==> config.mk <==
export PLATFORM = asap7
export DESIGN_NAME = dispatch_steer
export DESIGN_NICKNAME = d
export VERILOG_FILES = /design/src/rtl/foxtrot_pkg.sv /design/src/rtl/dispatch_steer_rr_arbiter.sv /design/src/rtl/dispatch_steer.sv
export SDC_FILE = /design/constraint.sdc
export NUM_CORES = 1
export LEC_CHECK = 0
export ABC_AREA = 1
export BUFFER_PORTS_ARGS = -buffer_cell BUFx2_ASAP7_75t_R
export CAP_MARGIN = 20
export CORE_MARGIN = 1
export CORE_UTILIZATION = 50
export CORNER = WC
export CTS_BUF_LIST = BUFx4_ASAP7_75t_R BUFx8_ASAP7_75t_R BUFx16f_ASAP7_75t_R
export CTS_CLUSTER_SIZE = 16
export DETAILED_ROUTE_END_ITERATION = 12
export GPL_ROUTABILITY_DRIVEN = 0
export PLACE_DENSITY = 0.73
export SYNTH_ARGS = -nofsm -noshare
export SYNTH_HDL_FRONTEND = slang
export SYNTH_SLANG_ARGS = --single-unit
==> constraint.sdc <==
# times in ps, capacitances in fF
create_clock -name clk -period 1350 [get_ports clk]
set_input_delay 135 -clock clk [delete_from_list [all_inputs] [get_ports clk]]
set_output_delay 135 -clock clk [all_outputs]
set_load 2 [all_outputs]
==> src/rtl/foxtrot_pkg.sv <==
// Shared types and helpers for the dispatch steering block: buffered entry
// layout, round-robin pick and wakeup-snoop match.
package foxtrot_pkg;

  localparam int INST_ID_BITS = 6;
  localparam int PRN_BITS     = 6;
  localparam int MAX_OPERANDS = 3;
  localparam int FU_COUNT     = 4;
  localparam int DEPTH        = 2;
  localparam int FU_IDX_BITS  = $clog2(FU_COUNT);
  localparam int PTR_BITS     = $clog2(DEPTH);
  localparam int CNT_BITS     = PTR_BITS + 1;

  typedef struct packed {
    logic [INST_ID_BITS-1:0]                    inst_id;
    logic [31:0]                                inst;
    logic [63:0]                                pc;
    logic [FU_COUNT-1:0]                        fu_mask;
    logic [MAX_OPERANDS-1:0]                    op_valid;
    logic [MAX_OPERANDS-1:0]                    op_ready;
    logic [MAX_OPERANDS-1:0][PRN_BITS-1:0]      op_prn;
    logic [MAX_OPERANDS-1:0][PRN_BITS-1:0]      out_prn;
    logic [MAX_OPERANDS-1:0]                    out_prn_valid;
  } dispatch_entry_t;

  typedef struct packed {
    logic                   found;
    logic [FU_IDX_BITS-1:0] idx;
  } rr_pick_t;

  // Scanning from the highest offset down leaves the closest-to-ptr hit in r.
  function automatic rr_pick_t rr_pick(input logic [FU_COUNT-1:0]    mask,
                                       input logic [FU_IDX_BITS-1:0] ptr);
    rr_pick_t               r;
    logic [FU_IDX_BITS-1:0] cand;
    r = '0;
    for (int i = FU_COUNT - 1; i >= 0; i--) begin
      cand = ptr + FU_IDX_BITS'(i);
      if (mask[cand]) begin
        r.found = 1'b1;
        r.idx   = cand;
      end
    end
    return r;
  endfunction

  function automatic logic [MAX_OPERANDS-1:0] wake_match(
      input logic [MAX_OPERANDS-1:0]                             op_valid,
      input logic [MAX_OPERANDS-1:0][PRN_BITS-1:0]               op_prn,
      input logic [FU_COUNT-1:0][MAX_OPERANDS-1:0]               set_rdy,
      input logic [FU_COUNT-1:0][MAX_OPERANDS-1:0][PRN_BITS-1:0] set_prn);
    logic [MAX_OPERANDS-1:0] m;
    m = '0;
    for (int j = 0; j < MAX_OPERANDS; j++) begin
      for (int k = 0; k < FU_COUNT; k++) begin
        if (op_valid[j] && set_rdy[k][j] && (set_prn[k][j] == op_prn[j])) begin
          m[j] = 1'b1;
        end
      end
    end
    return m;
  endfunction

endpackage

==> src/rtl/dispatch_steer_rr_arbiter.sv <==
// Rotating-priority pick over FU_COUNT requesters; owns the rotation pointer,
// which moves just past the granted queue whenever a grant is consumed.
module rr_arbiter
  import foxtrot_pkg::*;
(
  input  logic                   clk,
  input  logic                   rst,
  input  logic [FU_COUNT-1:0]    req,
  input  logic                   advance,
  output logic                   found,
  output logic [FU_IDX_BITS-1:0] grant_idx,
  output logic [FU_COUNT-1:0]    grant_onehot
);

  logic [FU_IDX_BITS-1:0] rr_ptr_r;
  rr_pick_t               pick_s;

  // Combinational grant from the current pointer.
  always_comb begin
    pick_s    = rr_pick(req, rr_ptr_r);
    found     = pick_s.found;
    grant_idx = pick_s.idx;
    if (pick_s.found) begin
      grant_onehot = FU_COUNT'(1) << pick_s.idx;
    end else begin
      grant_onehot = {FU_COUNT{1'b0}};
    end
  end

  // Rotation pointer update.
  always_ff @(posedge clk or negedge rst) begin
    if (!rst) begin
      rr_ptr_r <= {FU_IDX_BITS{1'b0}};
    end else if (advance && pick_s.found) begin
      rr_ptr_r <= pick_s.idx + FU_IDX_BITS'(1);
    end else begin
      rr_ptr_r <= rr_ptr_r;
    end
  end

endmodule

==> src/rtl/dispatch_steer.sv <==
// Buffers renamed instructions and steers each to one eligible issue queue,
// snooping FU wakeups so operand-ready bits are current at insertion.
module dispatch_steer
  import foxtrot_pkg::*;
(
  input  logic                                              clk,
  input  logic                                              rst,
  input  logic                                              flush,
  input  logic                                              inst_valid,
  output logic                                              inst_ready,
  input  logic [INST_ID_BITS-1:0]                           inst_id,
  input  logic [31:0]                                       raw_instr,
  input  logic [63:0]                                       instr_pc,
  input  logic [FU_COUNT-1:0]                               fu_mask,
  input  logic [MAX_OPERANDS-1:0]                           prn_input_valid,
  input  logic [MAX_OPERANDS-1:0]                           prn_input_ready,
  input  logic [MAX_OPERANDS-1:0][PRN_BITS-1:0]             prn_input,
  input  logic [MAX_OPERANDS-1:0]                           prn_output_valid,
  input  logic [MAX_OPERANDS-1:0][PRN_BITS-1:0]             prn_output,
  input  logic [FU_COUNT-1:0][MAX_OPERANDS-1:0]             set_prn_ready,
  input  logic [FU_COUNT-1:0][MAX_OPERANDS-1:0][PRN_BITS-1:0] set_prn,
  input  logic [FU_COUNT-1:0]                               iq_queue_ready,
  output logic [FU_COUNT-1:0]                               iq_inst_valid,
  output logic [INST_ID_BITS-1:0]                           iq_inst_id,
  output logic [31:0]                                       iq_raw_instr,
  output logic [63:0]                                       iq_instr_pc,
  output logic [MAX_OPERANDS-1:0]                           iq_prn_input_valid,
  output logic [MAX_OPERANDS-1:0]                           iq_prn_input_ready,
  output logic [MAX_OPERANDS-1:0][PRN_BITS-1:0]             iq_prn_input,
  output logic [MAX_OPERANDS-1:0]                           iq_prn_output_valid,
  output logic [MAX_OPERANDS-1:0][PRN_BITS-1:0]             iq_prn_output,
  output logic                                              err_no_fu,
  output logic [31:0]                                       stall_cycles
);

  dispatch_entry_t         fifo_mem_r [DEPTH];
  logic [PTR_BITS-1:0]     wr_ptr_r;
  logic [PTR_BITS-1:0]     rd_ptr_r;
  logic [CNT_BITS-1:0]     count_r;
  logic                    err_no_fu_r;
  logic [31:0]             stall_cycles_r;

  dispatch_entry_t         head_s;
  dispatch_entry_t         new_entry_s;
  logic                    head_valid_s;
  logic [FU_COUNT-1:0]     elig_s;
  logic                    found_s;
  logic [FU_IDX_BITS-1:0]  grant_idx_s;
  logic [FU_COUNT-1:0]     grant_onehot_s;
  logic                    dispatch_s;
  logic                    accept_s;
  logic                    push_s;

  assign inst_ready   = (count_r < CNT_BITS'(DEPTH));
  assign head_valid_s = (count_r != {CNT_BITS{1'b0}});
  assign head_s       = fifo_mem_r[rd_ptr_r];
  assign accept_s     = inst_valid && inst_ready && !flush;
  assign push_s       = accept_s && (fu_mask != {FU_COUNT{1'b0}});
  assign dispatch_s   = head_valid_s && found_s && !flush;
  assign err_no_fu    = err_no_fu_r;
  assign stall_cycles = stall_cycles_r;

  // Eligible queues for the head and the one-hot insert strobe.
  always_comb begin
    if (head_valid_s) begin
      elig_s = head_s.fu_mask & iq_queue_ready;
    end else begin
      elig_s = {FU_COUNT{1'b0}};
    end
    if (dispatch_s) begin
      iq_inst_valid = grant_onehot_s;
    end else begin
      iq_inst_valid = {FU_COUNT{1'b0}};
    end
  end

  rr_arbiter u_rr_arbiter (
    .clk          (clk),
    .rst          (rst),
    .req          (elig_s),
    .advance      (dispatch_s),
    .found        (found_s),
    .grant_idx    (grant_idx_s),
    .grant_onehot (grant_onehot_s)
  );

  // Incoming entry, already updated with any wakeup seen on its enqueue edge.
  always_comb begin
    new_entry_s               = '0;
    new_entry_s.inst_id       = inst_id;
    new_entry_s.inst          = raw_instr;
    new_entry_s.pc            = instr_pc;
    new_entry_s.fu_mask       = fu_mask;
    new_entry_s.op_valid      = prn_input_valid;
    new_entry_s.op_prn        = prn_input;
    new_entry_s.out_prn       = prn_output;
    new_entry_s.out_prn_valid = prn_output_valid;
    new_entry_s.op_ready      = prn_input_ready |
                                wake_match(prn_input_valid, prn_input, set_prn_ready, set_prn);
  end

  // Shared payload; ready bits bypass same-cycle wakeups so none are lost.
  always_comb begin
    if (head_valid_s) begin
      iq_inst_id          = head_s.inst_id;
      iq_raw_instr        = head_s.inst;
      iq_instr_pc         = head_s.pc;
      iq_prn_input_valid  = head_s.op_valid;
      iq_prn_input_ready  = head_s.op_ready |
                            wake_match(head_s.op_valid, head_s.op_prn, set_prn_ready, set_prn);
      iq_prn_input        = head_s.op_prn;
      iq_prn_output_valid = head_s.out_prn_valid;
      iq_prn_output       = head_s.out_prn;
    end else begin
      iq_inst_id          = {INST_ID_BITS{1'b0}};
      iq_raw_instr        = 32'h0000_0000;
      iq_instr_pc         = 64'h0000_0000_0000_0000;
      iq_prn_input_valid  = {MAX_OPERANDS{1'b0}};
      iq_prn_input_ready  = {MAX_OPERANDS{1'b0}};
      iq_prn_input        = '0;
      iq_prn_output_valid = {MAX_OPERANDS{1'b0}};
      iq_prn_output       = '0;
    end
  end

  // FIFO pointers and occupancy.
  always_ff @(posedge clk or negedge rst) begin
    if (!rst) begin
      wr_ptr_r <= {PTR_BITS{1'b0}};
      rd_ptr_r <= {PTR_BITS{1'b0}};
      count_r  <= {CNT_BITS{1'b0}};
    end else if (flush) begin
      wr_ptr_r <= {PTR_BITS{1'b0}};
      rd_ptr_r <= {PTR_BITS{1'b0}};
      count_r  <= {CNT_BITS{1'b0}};
    end else begin
      wr_ptr_r <= push_s     ? wr_ptr_r + PTR_BITS'(1) : wr_ptr_r;
      rd_ptr_r <= dispatch_s ? rd_ptr_r + PTR_BITS'(1) : rd_ptr_r;
      case ({push_s, dispatch_s})
        2'b10:   count_r <= count_r + CNT_BITS'(1);
        2'b01:   count_r <= count_r - CNT_BITS'(1);
        default: count_r <= count_r;
      endcase
    end
  end

  // Entry storage with wakeup snoop; the push write overrides the snoop slot.
  always_ff @(posedge clk or negedge rst) begin
    if (!rst) begin
      for (int i = 0; i < DEPTH; i++) begin
        fifo_mem_r[i] <= '0;
      end
    end else begin
      for (int i = 0; i < DEPTH; i++) begin
        fifo_mem_r[i].op_ready <= fifo_mem_r[i].op_ready |
          wake_match(fifo_mem_r[i].op_valid, fifo_mem_r[i].op_prn, set_prn_ready, set_prn);
      end
      if (push_s) begin
        fifo_mem_r[wr_ptr_r] <= new_entry_s;
      end
    end
  end

  // Sticky flag for instructions no queue can execute.
  always_ff @(posedge clk or negedge rst) begin
    if (!rst) begin
      err_no_fu_r <= 1'b0;
    end else if (accept_s && (fu_mask == {FU_COUNT{1'b0}})) begin
      err_no_fu_r <= 1'b1;
    end else begin
      err_no_fu_r <= err_no_fu_r;
    end
  end

  // Saturating count of cycles the head waited with no eligible queue.
  always_ff @(posedge clk or negedge rst) begin
    if (!rst) begin
      stall_cycles_r <= 32'h0000_0000;
    end else if (head_valid_s && !flush && (elig_s == {FU_COUNT{1'b0}}) &&
                 (stall_cycles_r != 32'hFFFF_FFFF)) begin
      stall_cycles_r <= stall_cycles_r + 32'h0000_0001;
    end else begin
      stall_cycles_r <= stall_cycles_r;
    end
  end

endmodule

==> results of run 1 <==
-- registers in the layout, summed over array words and instances (netlist names) --
name	count
rd_ptr_r	1
u_rr_arbiter.rr_ptr_r	2
fifo_mem_r	302
count_r	2
wr_ptr_r	1
err_no_fu	1
stall_cycles	32
-- per-stage QoR --
stage	setup WS, ps	area (sq um)	hold WS (ps)	util [%]	total power (W)
floorplan	732.5	342.4	77.59	-	0.001173
global placement	464.6	370.5	81.44	57.16	0.001327
detailed placement	448.5	370.5	82.75	57.16	0.001339
CTS	341.3	379.1	9.891	58.48	0.001522
global route	303.2	379.5	7.238	58.54	0.001580
finish	335.6	379.5	10.32	58.54	0.001523
-- synthesized netlist by cell type (11+ instances only) --
master	instances
NAND2x2	18
AND3x1	41
OR3x1	30
AND2x2	75
XNOR2x2	124
BUFx2	157
AND4x1	16
AOI22x1	12
NOR2x1	388
AND5x1	11
AOI21x1	175
AO21x1	442
OAI21x1	49
DFFASRHQNx1	341
XOR2x2	124
NAND2x1	110
INVx1	107
OR4x1	13
-- final timing paths --
kind | start | end | cells after the start
setup / recovery | rd_ptr_r | iq_inst_valid[1] | 12
hold / removal | rst | fifo_mem_r[285] | 1
setup reg to reg | rd_ptr_r | stall_cycles[10] | 13
hold reg to reg | err_no_fu | err_no_fu | 1
max in group asynchronous | rst | stall_cycles[14] | 3
min in group clk | instr_pc[55] | fifo_mem_r[255] | 2
-- critical path, cell delays in order, from the launching register on --
cell	delay, ps
DFFASRHQNx1	173
BUFx6f	102
NAND2x1	44
NAND2x1	42
OAI21x1	27
NAND2x1	60
AND2x2	44
NAND2x1	17
NAND2x1	36
INVx1	52
NAND2x1	41
NOR2x1	25
BUFx2	41
-- layout make-up --
class | instances | area, sq um | area share (%)
Multi-Input combinational cell | 1707 | 180.6 | 47.58
Sequential cell | 341 | 129.3 | 34.06
Timing Repair Buffer | 451 | 34.22 | 9.017
Tie cell | 341 | 14.92 | 3.930
Clock buffer | 26 | 7.757 | 2.044
Tap cell | 236 | 6.882 | 1.813
Inverter | 113 | 5.132 | 1.352
Clock inverter | 2 | 0.7873 | 0.2075
-- power groups by stage --
stage               clock, W  combinational (W)  sequential (W)
detailed placement         0           0.000827        0.000512
global placement           0           0.000818        0.000509
global route        0.000192           0.000871        0.000517
finish              0.000181           0.000833        0.000509
floorplan                  0           0.000706        0.000467
CTS                 0.000183           0.000830        0.000509
-- metal layers --
| metal | share of wire (%) | global-route usage (%) |
|---|---|---|
| M2 | 36 | 29.53 |
| M3 | 47 | 24.38 |
| M4 | 13 | 3.499 |
| M5 | 4.2 | 2.930 |
| M6 | 0 | 0 |
| M7 | 0 | 0 |
-- cells by family (layout without fill, tap and decap cells) --
logic type / count (synthesis) / count (layout) / synth area share (%)
AND/OR/NAND/NOR: 738 / 738 / 20.92
AO/OA/AOI/OAI: 721 / 721 / 22.07
buffers and inverters: 278 / 592 / 5.378
other: 1 / 341 / 0.01336
flip-flops: 341 / 341 / 39.47
XOR/XNOR: 248 / 248 / 12.15
==> summary.md, run 1 <==
| Metric | Value |
|---|---|
| Ys Warns | `1` |
| Non-Filler Instances | `about 3.2k` |
| Clock root buffer | `BUFx8` |
| CP required | `1215 ps` |
| Die height | `about 28 um` |
| Leak | `3461 nW` |
| P_sw | `between 0.0006 and 0.0007 W` |
| Syn Inst Count | `~2.3k` |
| Hold WC Path Type | `input port to asynchronous set/reset pin` |
| Int Pwr | `slightly above 0.0009 W` |
| Top cells by area, synth | `DFFASRHQNx1, AO21x1, NOR2x1` |
| Initial DRC Count | `between 500 and 600` |
| Floorplan row count | `94` |
| Final setup violation count | `0` |
| DRC | `0` |
| Final nets | `3223` |
| Critical path fanouts, max | `63` |
| CTS tree | `done` |
| Total clock sinks | `341` |
| Initial core utilization | `slightly above 50%` |
| Main synth FF type | `DFFASRHQNx1` |
| ANT cells | `0` |
| R2R Setup Slk | `422 ps` |
| GRT Resource Usage Total | `between 10% and 20%` |
| Netlist Area Pre-Place | `327.5 sq um` |
| Post-CTS Setup Bufs | `0` |
| Switching share of power | `between 40 and 50%` |
| Core area | `648.3 sq um` |
| Status | `completed` |
| Routed length on M4 | `1011 um` |
| Sequential Power Share | `about 33%` |
| Minimum clock period | `about 1000 ps` |
| Vias in the first global route | `about 22k` |
| Area leader, netlist | `DFFASRHQNx1` |
| Largest net degree at the start of global routing | `92` |
| Clk buf depth | `3` |
| Most common cell after layout, fill and taps aside | `AO21x1` |
| DR vias | `approximately 24k` |
| Total Routed Length | `slightly below 8000 um` |
| Sequential area share after synthesis | `between 30 and 40%` |
| Setup TNS | `0 ps` |
| WL M3 | `approximately 3700 um` |
| Overflow after GRT | `0` |
| Final ANT Viol Nets | `0` |
| Final Hold Vio Count | `0` |
| Share of post-route cells with drive strength above 1 | `29.05%` |
| Max-slew violations | `0` |
| Comb power frac | `54.7%` |
| Worst Path Arrival | `879 ps` |
| CTS Buf Count | `25` |
| Slew HR | `under 10%` |
| Period utilization | `between 70% and 80%` |
| Die X | `roughly 28 um` |
| PD cells | `roughly 4000 nW/um^2` |
| Area Overhead vs Synth | `15.89%` |
| PortBufs | `about 430` |
| Post-synth top area share | `39.47%` |
| Final HPWL DP | `5736 um` |
| Cts repair resizes | `0` |
| Fillers | `around 3.3k` |
| Placed Instances | `3188` |
| #FFs+latches synth | `341` |
| WL/cell | `approximately 2.5 um` |
| Crit. End Element | `primary output` |
| Worst slew pin tran | `approximately 300 ps` |
| H-Tree Depth | `1` |
| Synthesized area per cell | `between 0.1 and 0.15 sq um` |
| Die Area | `around 760 sq um` |
| Max-Cap Viols | `0` |
| Global-route wire length before repair | `12240 um` |
| IO Count | `428` |
| Reg clk slew, reported paths | `between 20 and 25 ps` |
| DRT Pass-1 Iters | `4` |
| Max IR drop VDD | `roughly 1.5 mV` |
| Commonest cells after routing, fill and taps aside | `AO21x1, BUFx2, NOR2x1, DFFASRHQNx1, TIEHIx1` |
| F_max | `between 900 and 1000 MHz` |
| Startpoint type of the worst setup path | `flop` |
| Hold_buf cts | `0` |
| Post-synthesis cell type count | `41` |
| Ys async rst share | `100.0%` |
| Vias per cell | `~7.4` |
| Crit Path Category | `flop to primary output` |
| Final clock skew | `14.17 ps` |
| RSZ-0062 raised after global routing | `false` |
| Clock power share | `a little under an eighth` |
| DRT M2 WL | `approximately 2800 um` |
| Worst-Skew Late Latency | `~140 ps` |
(Power assumes the default switching activity.)
==> inputs of run 2 (changes only) <==
==> constraint.sdc (replaced) <==
# times in ps, capacitances in fF
create_clock -name clk -period 960 [get_ports clk]
set_input_delay 96 -clock clk [delete_from_list [all_inputs] [get_ports clk]]
set_output_delay 96 -clock clk [all_outputs]
set_load 2 [all_outputs]
==> summary.md, run 2 (same netlist as run 1, synthesis figures left out) <==
| Metric | Value |
|---|---|
| Final HPWL DP | `5722 um (-0.24%)` |
| Initial core utilization | `50.52% (unchanged)` |
| WL/cell | `2.383 um (-3.1%)` |
| Routed length on M4 | `1014 um (+0.30%)` |
| IO Count | `428 (unchanged)` |
| Largest net degree at the start of global routing | `89 (-3.3%)` |
| Top reg by flops | `fifo_mem_r` |
| Post-CTS Setup Bufs | `0 (unchanged)` |
| Cts repair resizes | `0 (unchanged)` |
| Final nets | `3363 (+4.3%)` |
| Global-route wire length before repair | `12430 um (+1.6%)` |
| Max reg flops | `302 (unchanged)` |
| Reg clk slew, reported paths | `22 ps (about the same)` |
| Overflow after GRT | `0 (unchanged)` |
| F_max | `1121 MHz` |
| Hold_buf cts | `135 (+135)` |
| Slew HR | `14.63% (+8.3 points)` |
| PortBufs | `427 (unchanged)` |
| CTS Buf Count | `25 (unchanged)` |
| Clock root buffer | `BUFx8` |
| CP required | `864 ps (-351 ps)` |
| Area Overhead vs Synth | `18.94%` |
| RSZ-0062 raised after global routing | `false` |
| Worst-Skew Late Latency | `142 ps (about the same)` |
| Clk buf depth | `3 (unchanged)` |
| Total clock sinks | `341 (unchanged)` |
| Fin Hold WS | `6.135 ps (-4.187 ps)` |
| Die Area | `761.3 sq um (unchanged)` |
| Critical path's slowest cell | `DFFASRHQNx1` |
| Final clock skew | `16.25 ps (+2.078 ps)` |
| DRT M2 WL | `2836 um (+0.53%)` |
| Worst slew pin tran | `273.2 ps (-26.50 ps)` |
| Final Hold Vio Count | `0 (unchanged)` |
| WL M3 | `3836 um (+2.3%)` |
| Design area | `389.5 sq um (+2.6%)` |
| Max-slew violations | `0 (unchanged)` |
| Setup TNS | `0 ps (unchanged)` |
| Crit Path Category | `flop to primary output` |
| Final setup violation count | `0 (unchanged)` |
| GRT Resource Usage Total | `12.41% (+0.14 points)` |
| ANT cells | `0 (unchanged)` |
| Crit. End Element | `primary output` |
| Core area | `648.3 sq um (unchanged)` |
| Vias in the first global route | `23.02k (+3.5%)` |
| Die X | `27.59 um (unchanged)` |
| Dpl cell area | `371.0 sq um (+0.11%)` |
| PD cells | `5506 nW/um^2 (+37%)` |
| CTS tree | `done` |
| Hold WC Path Type | `input port to flop` |
| Minimum clock period | `between 800 and 900 ps` |
| CP dominant cell by count | `NAND2x1` |
| Critical path fanouts, max | `66 (+4.8%)` |
| DRC | `0 (unchanged)` |
| Worst path cell trace | `BUFx6f -> NAND2x1 -> NAND2x1 -> OAI21x1 -> NAND2x1 -> AND2x2 -> NAND2x1 -> NAND2x1 -> INVx1 -> NAND2x1 -> NOR2x1 -> BUFx2` |
| Commonest cells after routing, fill and taps aside | `BUFx2, AO21x1, NOR2x1, DFFASRHQNx1, TIEHIx1` |
| Most common cell after layout, fill and taps aside | `BUFx2` |
| Status | `completed` |
| Share of post-route cells with drive strength above 1 | `32.25% (+3.2 points)` |
| Period utilization | `92.92%` |
| Max IR drop VDD | `2.030 mV (+38%)` |
| Floorplan row count | `94 (unchanged)` |
| Initial DRC Count | `513 (-2.8%)` |
| DR vias | `24.51k (+3.4%)` |
| Startpoint type of the worst setup path | `flop` |
| Highest routed layer | `M5` |
| Max-Cap Viols | `0 (unchanged)` |
| Final ANT Viol Nets | `0 (unchanged)` |
| Die height | `27.59 um (unchanged)` |
| DRT Pass-1 Iters | `4 (unchanged)` |
| H-Tree Depth | `1 (unchanged)` |
| Slowest stage delay, CP | `116 ps (-57 ps)` |
| Worst Path Arrival | `796 ps (-83 ps)` |
| Total Routed Length | `8001 um (+1.2%)` |
| Leak | `3586 nW (+3.6%)` |
| Vias per cell | `7.300 (-0.90%)` |
-- run 2: path summary, 6_finish.rpt --
check                             startpoint               end  slack (ps)  cells past startpoint
worst max-delay path                rd_ptr_r  iq_inst_valid[1]          68                     12
worst min-delay path            prn_input[9]   fifo_mem_r[181]           6                      2
worst max register to register      rd_ptr_r  stall_cycles[22]         196                     12
worst min register to register     err_no_fu         err_no_fu          83                      1
max in group asynchronous                rst  stall_cycles[31]         666                      4
min in group asynchronous                rst   fifo_mem_r[169]          21                      3
-- run 2: final cells by class --
cell class | instances | area, sq um
well taps | 236 | 6.882
inverters | 113 | 5.132
flip-flops and latches | 341 | 129.3
tie cells | 341 | 14.92
clock buffers | 27 | 7.859
clock inverters | 2 | 0.7582
fillers | 3313 | 258.8
multi-input cells | 1707 | 180.6
repair buffers | 591 | 44.12
-- run 2: worst max-delay path: cells and delay by family (launching register included) --
family | cells | cell delay [ps]
flip-flops | 1 | 116
AO/OA/AOI/OAI | 1 | 28
buffers and inverters | 3 | 193
AND/OR/NAND/NOR | 8 | 294
-- run 2: layer usage --
metal / vias up / GRT usage, %
M7: - / 0
M6: 0 / 0
M5: 0 / 2.799
M4: 299 / 3.171
M3: 1779 / 24.94
M2: 13527 / 29.98
M1: 8908 / -
-- run 2: power breakdown --
part,switching (W),total (W),internal (W)
logic,0.000578,0.00117,0.000593
clock network,0.000118,0.000257,0.000139
registers,0.000165,0.000714,0.000548
-- run 2: stage by stage --
stage               worst slack, ps  total power (W)  utilization, %  instances
detailed placement            221.6         0.001879           57.22       3193
floorplan                     381.5         0.001648               -       2667
CTS                           68.11         0.002146           60.07       3357
finish                        67.93         0.002145           60.08       3358
global route                  36.72         0.002222           60.08       3358
global placement              233.3         0.001864           57.22       3193
==> inputs of run 3 (changes only) <==
--- a/config.mk
+++ b/config.mk
@@ -8,14 +8,17 @@
 export ABC_AREA = 1
 export BUFFER_PORTS_ARGS = -buffer_cell BUFx2_ASAP7_75t_R
 export CAP_MARGIN = 20
+export CELL_PAD_IN_SITES_DETAIL_PLACEMENT = 1
+export CELL_PAD_IN_SITES_GLOBAL_PLACEMENT = 1
 export CORE_MARGIN = 1
-export CORE_UTILIZATION = 50
+export CORE_UTILIZATION = 46
 export CORNER = WC
 export CTS_BUF_LIST = BUFx4_ASAP7_75t_R BUFx8_ASAP7_75t_R BUFx16f_ASAP7_75t_R
-export CTS_CLUSTER_SIZE = 16
+export CTS_CLUSTER_SIZE = 24
 export DETAILED_ROUTE_END_ITERATION = 12
 export GPL_ROUTABILITY_DRIVEN = 0
-export PLACE_DENSITY = 0.73
+export GPL_TIMING_DRIVEN = 0
+export PLACE_DENSITY_LB_ADDON = 0.1
 export SYNTH_ARGS = -nofsm -noshare
 export SYNTH_HDL_FRONTEND = slang
 export SYNTH_SLANG_ARGS = --single-unit
==> summary.md, run 3 (same netlist as run 1, synthesis figures left out) <==
| Metric | Value |
|---|---|
| Clk buf depth | `3 (unchanged)` |
| Max-Cap Viols | `0 (unchanged)` |
| H-Tree Depth | `1 (unchanged)` |
| Final setup violation count | `0 (unchanged)` |
| Status | `completed` |
| F_max | `1200 MHz (+7.0%)` |
| Reg2Reg Capture Point | `stall_cycles[16]` |
| DRC | `0 (unchanged)` |
| Area Overhead vs Synth | `22.35%` |
| Final nets | `3490 (+3.8%)` |
| Final clock skew | `11.63 ps (-4.616 ps)` |
| Vias per cell | `7.382 (+1.1%)` |
| DRT M2 WL | `3441 um (+21%)` |
| DRT Pass-1 Iters | `5 (+1)` |
| Total Routed Length | `9797 um (+22%)` |
| Worst Path Arrival | `737 ps (-59 ps)` |
| CP delay by family, top | `buffers and inverters` |
| Minimum clock period | `833.4 ps (-58.68 ps)` |
| Floorplan row count | `98 (+4.3%)` |
| Routed length on M4 | `1075 um (+6.0%)` |
| Crit path from | `rd_ptr_r` |
| Final ANT Viol Nets | `0 (unchanged)` |
| WL/cell | `2.794 um (+17%)` |
| Top reg by flops | `fifo_mem_r` |
| WP buf/inv | `7 (+4)` |
| Crit. End Element | `primary output` |
| Total power | `0.002212 W (+3.1%)` |
| Worst path cell trace | `BUFx6f -> INVx4 -> BUFx2 -> BUFx2 -> BUFx2 -> BUFx2 -> AO21x1 -> AOI21x1 -> BUFx2` |
| Worst slew pin tran | `176.3 ps (-96.89 ps)` |
| Clock root buffer | `BUFx8` |
| Crit Path Category | `flop to primary output` |
| Critical path fanouts, max | `10 (-85%)` |
| Slew HR | `44.90% (+30 points)` |
| Die Area | `822.6 sq um (+8.0%)` |
| Period utilization | `86.81% (-6.1 points)` |
| Final HPWL DP | `7482 um (+31%)` |
| Startpoint type of the worst setup path | `flop` |
| WP depth | `9 (-3)` |
| Initial DRC Count | `414 (-19%)` |
| Die X | `28.68 um (+3.9%)` |
| Die height | `28.68 um (+3.9%)` |
| Commonest cells after routing, fill and taps aside | `BUFx2, AO21x1, NOR2x1, DFFASRHQNx1, TIEHIx1` |
| Worst r2r path cells | `11 (-1)` |
| Initial core utilization | `46.49% (-4.0 points)` |
| Non-Filler Instances | `3506 (+4.4%)` |
| R2R Setup Slk | `344 ps (+148 ps)` |
| ANT cells | `0 (unchanged)` |
| Share of post-route cells with drive strength above 1 | `35.09% (+2.8 points)` |
| Overflow after GRT | `0 (unchanged)` |
| Max IR drop VDD | `2.570 mV (+27%)` |
| Max reg flops | `302 (unchanged)` |
| Final Hold Vio Count | `0 (unchanged)` |
| CP required | `864 ps (about the same)` |
| CTS tree | `done` |
| Most common cell after layout, fill and taps aside | `BUFx2` |
| Setup TNS | `0 ps (unchanged)` |
| Critical path's slowest cell | `DFFASRHQNx1` |
| Fillers | `5140 (+55%)` |
| Cts repair resizes | `0 (unchanged)` |
| RSZ-0062 raised after global routing | `false` |
| Vias in the first global route | `24.81k (+7.8%)` |
| Total clock sinks | `341 (unchanged)` |
| Leak | `3789 nW (+5.7%)` |
| Global-route wire length before repair | `14570 um (+17%)` |
| DR vias | `25.88k (+5.6%)` |
| GRT Resource Usage Total | `14.00% (+1.6 points)` |
| CP dominant cell by count | `BUFx2` |
| IO Count | `428 (unchanged)` |
| CTS Buf Count | `22 (-12%)` |
| Slowest stage delay, CP | `93 ps (-22 ps)` |
| Setup crit end | `iq_instr_pc[27]` |
| WL M3 | `4948 um (+29%)` |
| PortBufs | `421 (-1.4%)` |
| Largest net degree at the start of global routing | `69 (-22%)` |
| Design area | `400.7 sq um (+2.9%)` |
| Reg clk slew, reported paths | `24 ps (+3 ps)` |
| R2R Path Start | `count_r[1]` |
| Hold WC Path Type | `input port to flop` |
| Core area | `704.4 sq um (+8.7%)` |
| Worst-Skew Late Latency | `135 ps (-7 ps)` |
| PD cells | `5521 nW/um^2 (+0.27%)` |
| Max-slew violations | `0 (unchanged)` |
| Placed Instances | `3339 (+4.6%)` |
| Dpl cell area | `382.5 sq um (+3.1%)` |
## run 3: changes by cell type in the layout (fill, tap and decap cells not counted), sizes merged
| cell | delta |
|---|---|
| BUF | +131 |
| INV | +8 |
| CKINVDC | -1 |
## run 3: cell type report
type | instances | area, sq um | share of cell area, %
multi-input cells | 1707 | 180.6 | 45.07
flip-flops and latches | 341 | 129.3 | 32.26
repair buffers | 556 | 42.46 | 10.60
tie cells | 341 | 14.92 | 3.723
plain buffers | 165 | 12.55 | 3.133
clock buffers | 28 | 7.669 | 1.914
well taps | 246 | 7.173 | 1.790
inverters | 113 | 5.059 | 1.263
clock inverters | 9 | 1.006 | 0.2511
## run 3: per-stage QoR
| step | util [%] | worst slack [ps] | hold slack, ps |
|---|---|---|---|
| after floorplan | - | 381.5 | 67.75 |
| after CTS | 56.88 | 123.4 | 1.892 |
| after detailed placement | 54.30 | 277.8 | 81.42 |
| after global placement | 53.98 | -281.8 | 80.64 |
| final | 56.88 | 126.6 | 7.676 |
| after global routing | 56.88 | 103.2 | 0.5561 |
## run 3: power breakdown
part | switching, W | internal, W
registers | 0.000119 | 0.000547
clock network | 0.000121 | 0.000135
logic | 0.000666 | 0.000620
## run 3: timing repair
item                                   4_1_cts  5_1_grt
setup buffers                                0        0
setup endpoints to repair                    0        0
hold buffers                               130        0
endpoints found under the hold margin      279        0
## run 3: per-layer routing
metal,share of wire (%),GRT usage [%]
M2,35,32.10
M3,51,29.98
M4,11,3.488
M5,3.3,2.605
M6,0.041,0
M7,0,0
## run 3: worst min path at each step
stage                                   from         endpoint  slack, ps  cells past startpoint
after global placement             err_no_fu        err_no_fu         81                      1
after global routing      prn_input_valid[0]  fifo_mem_r[193]        0.6                      2
after floorplan                          rst       count_r[0]         68                      0
after CTS                 prn_input_valid[0]  fifo_mem_r[193]          2                      2
after detailed placement           err_no_fu        err_no_fu         81                      1
final                           prn_input[0]   fifo_mem_r[21]          8                      2
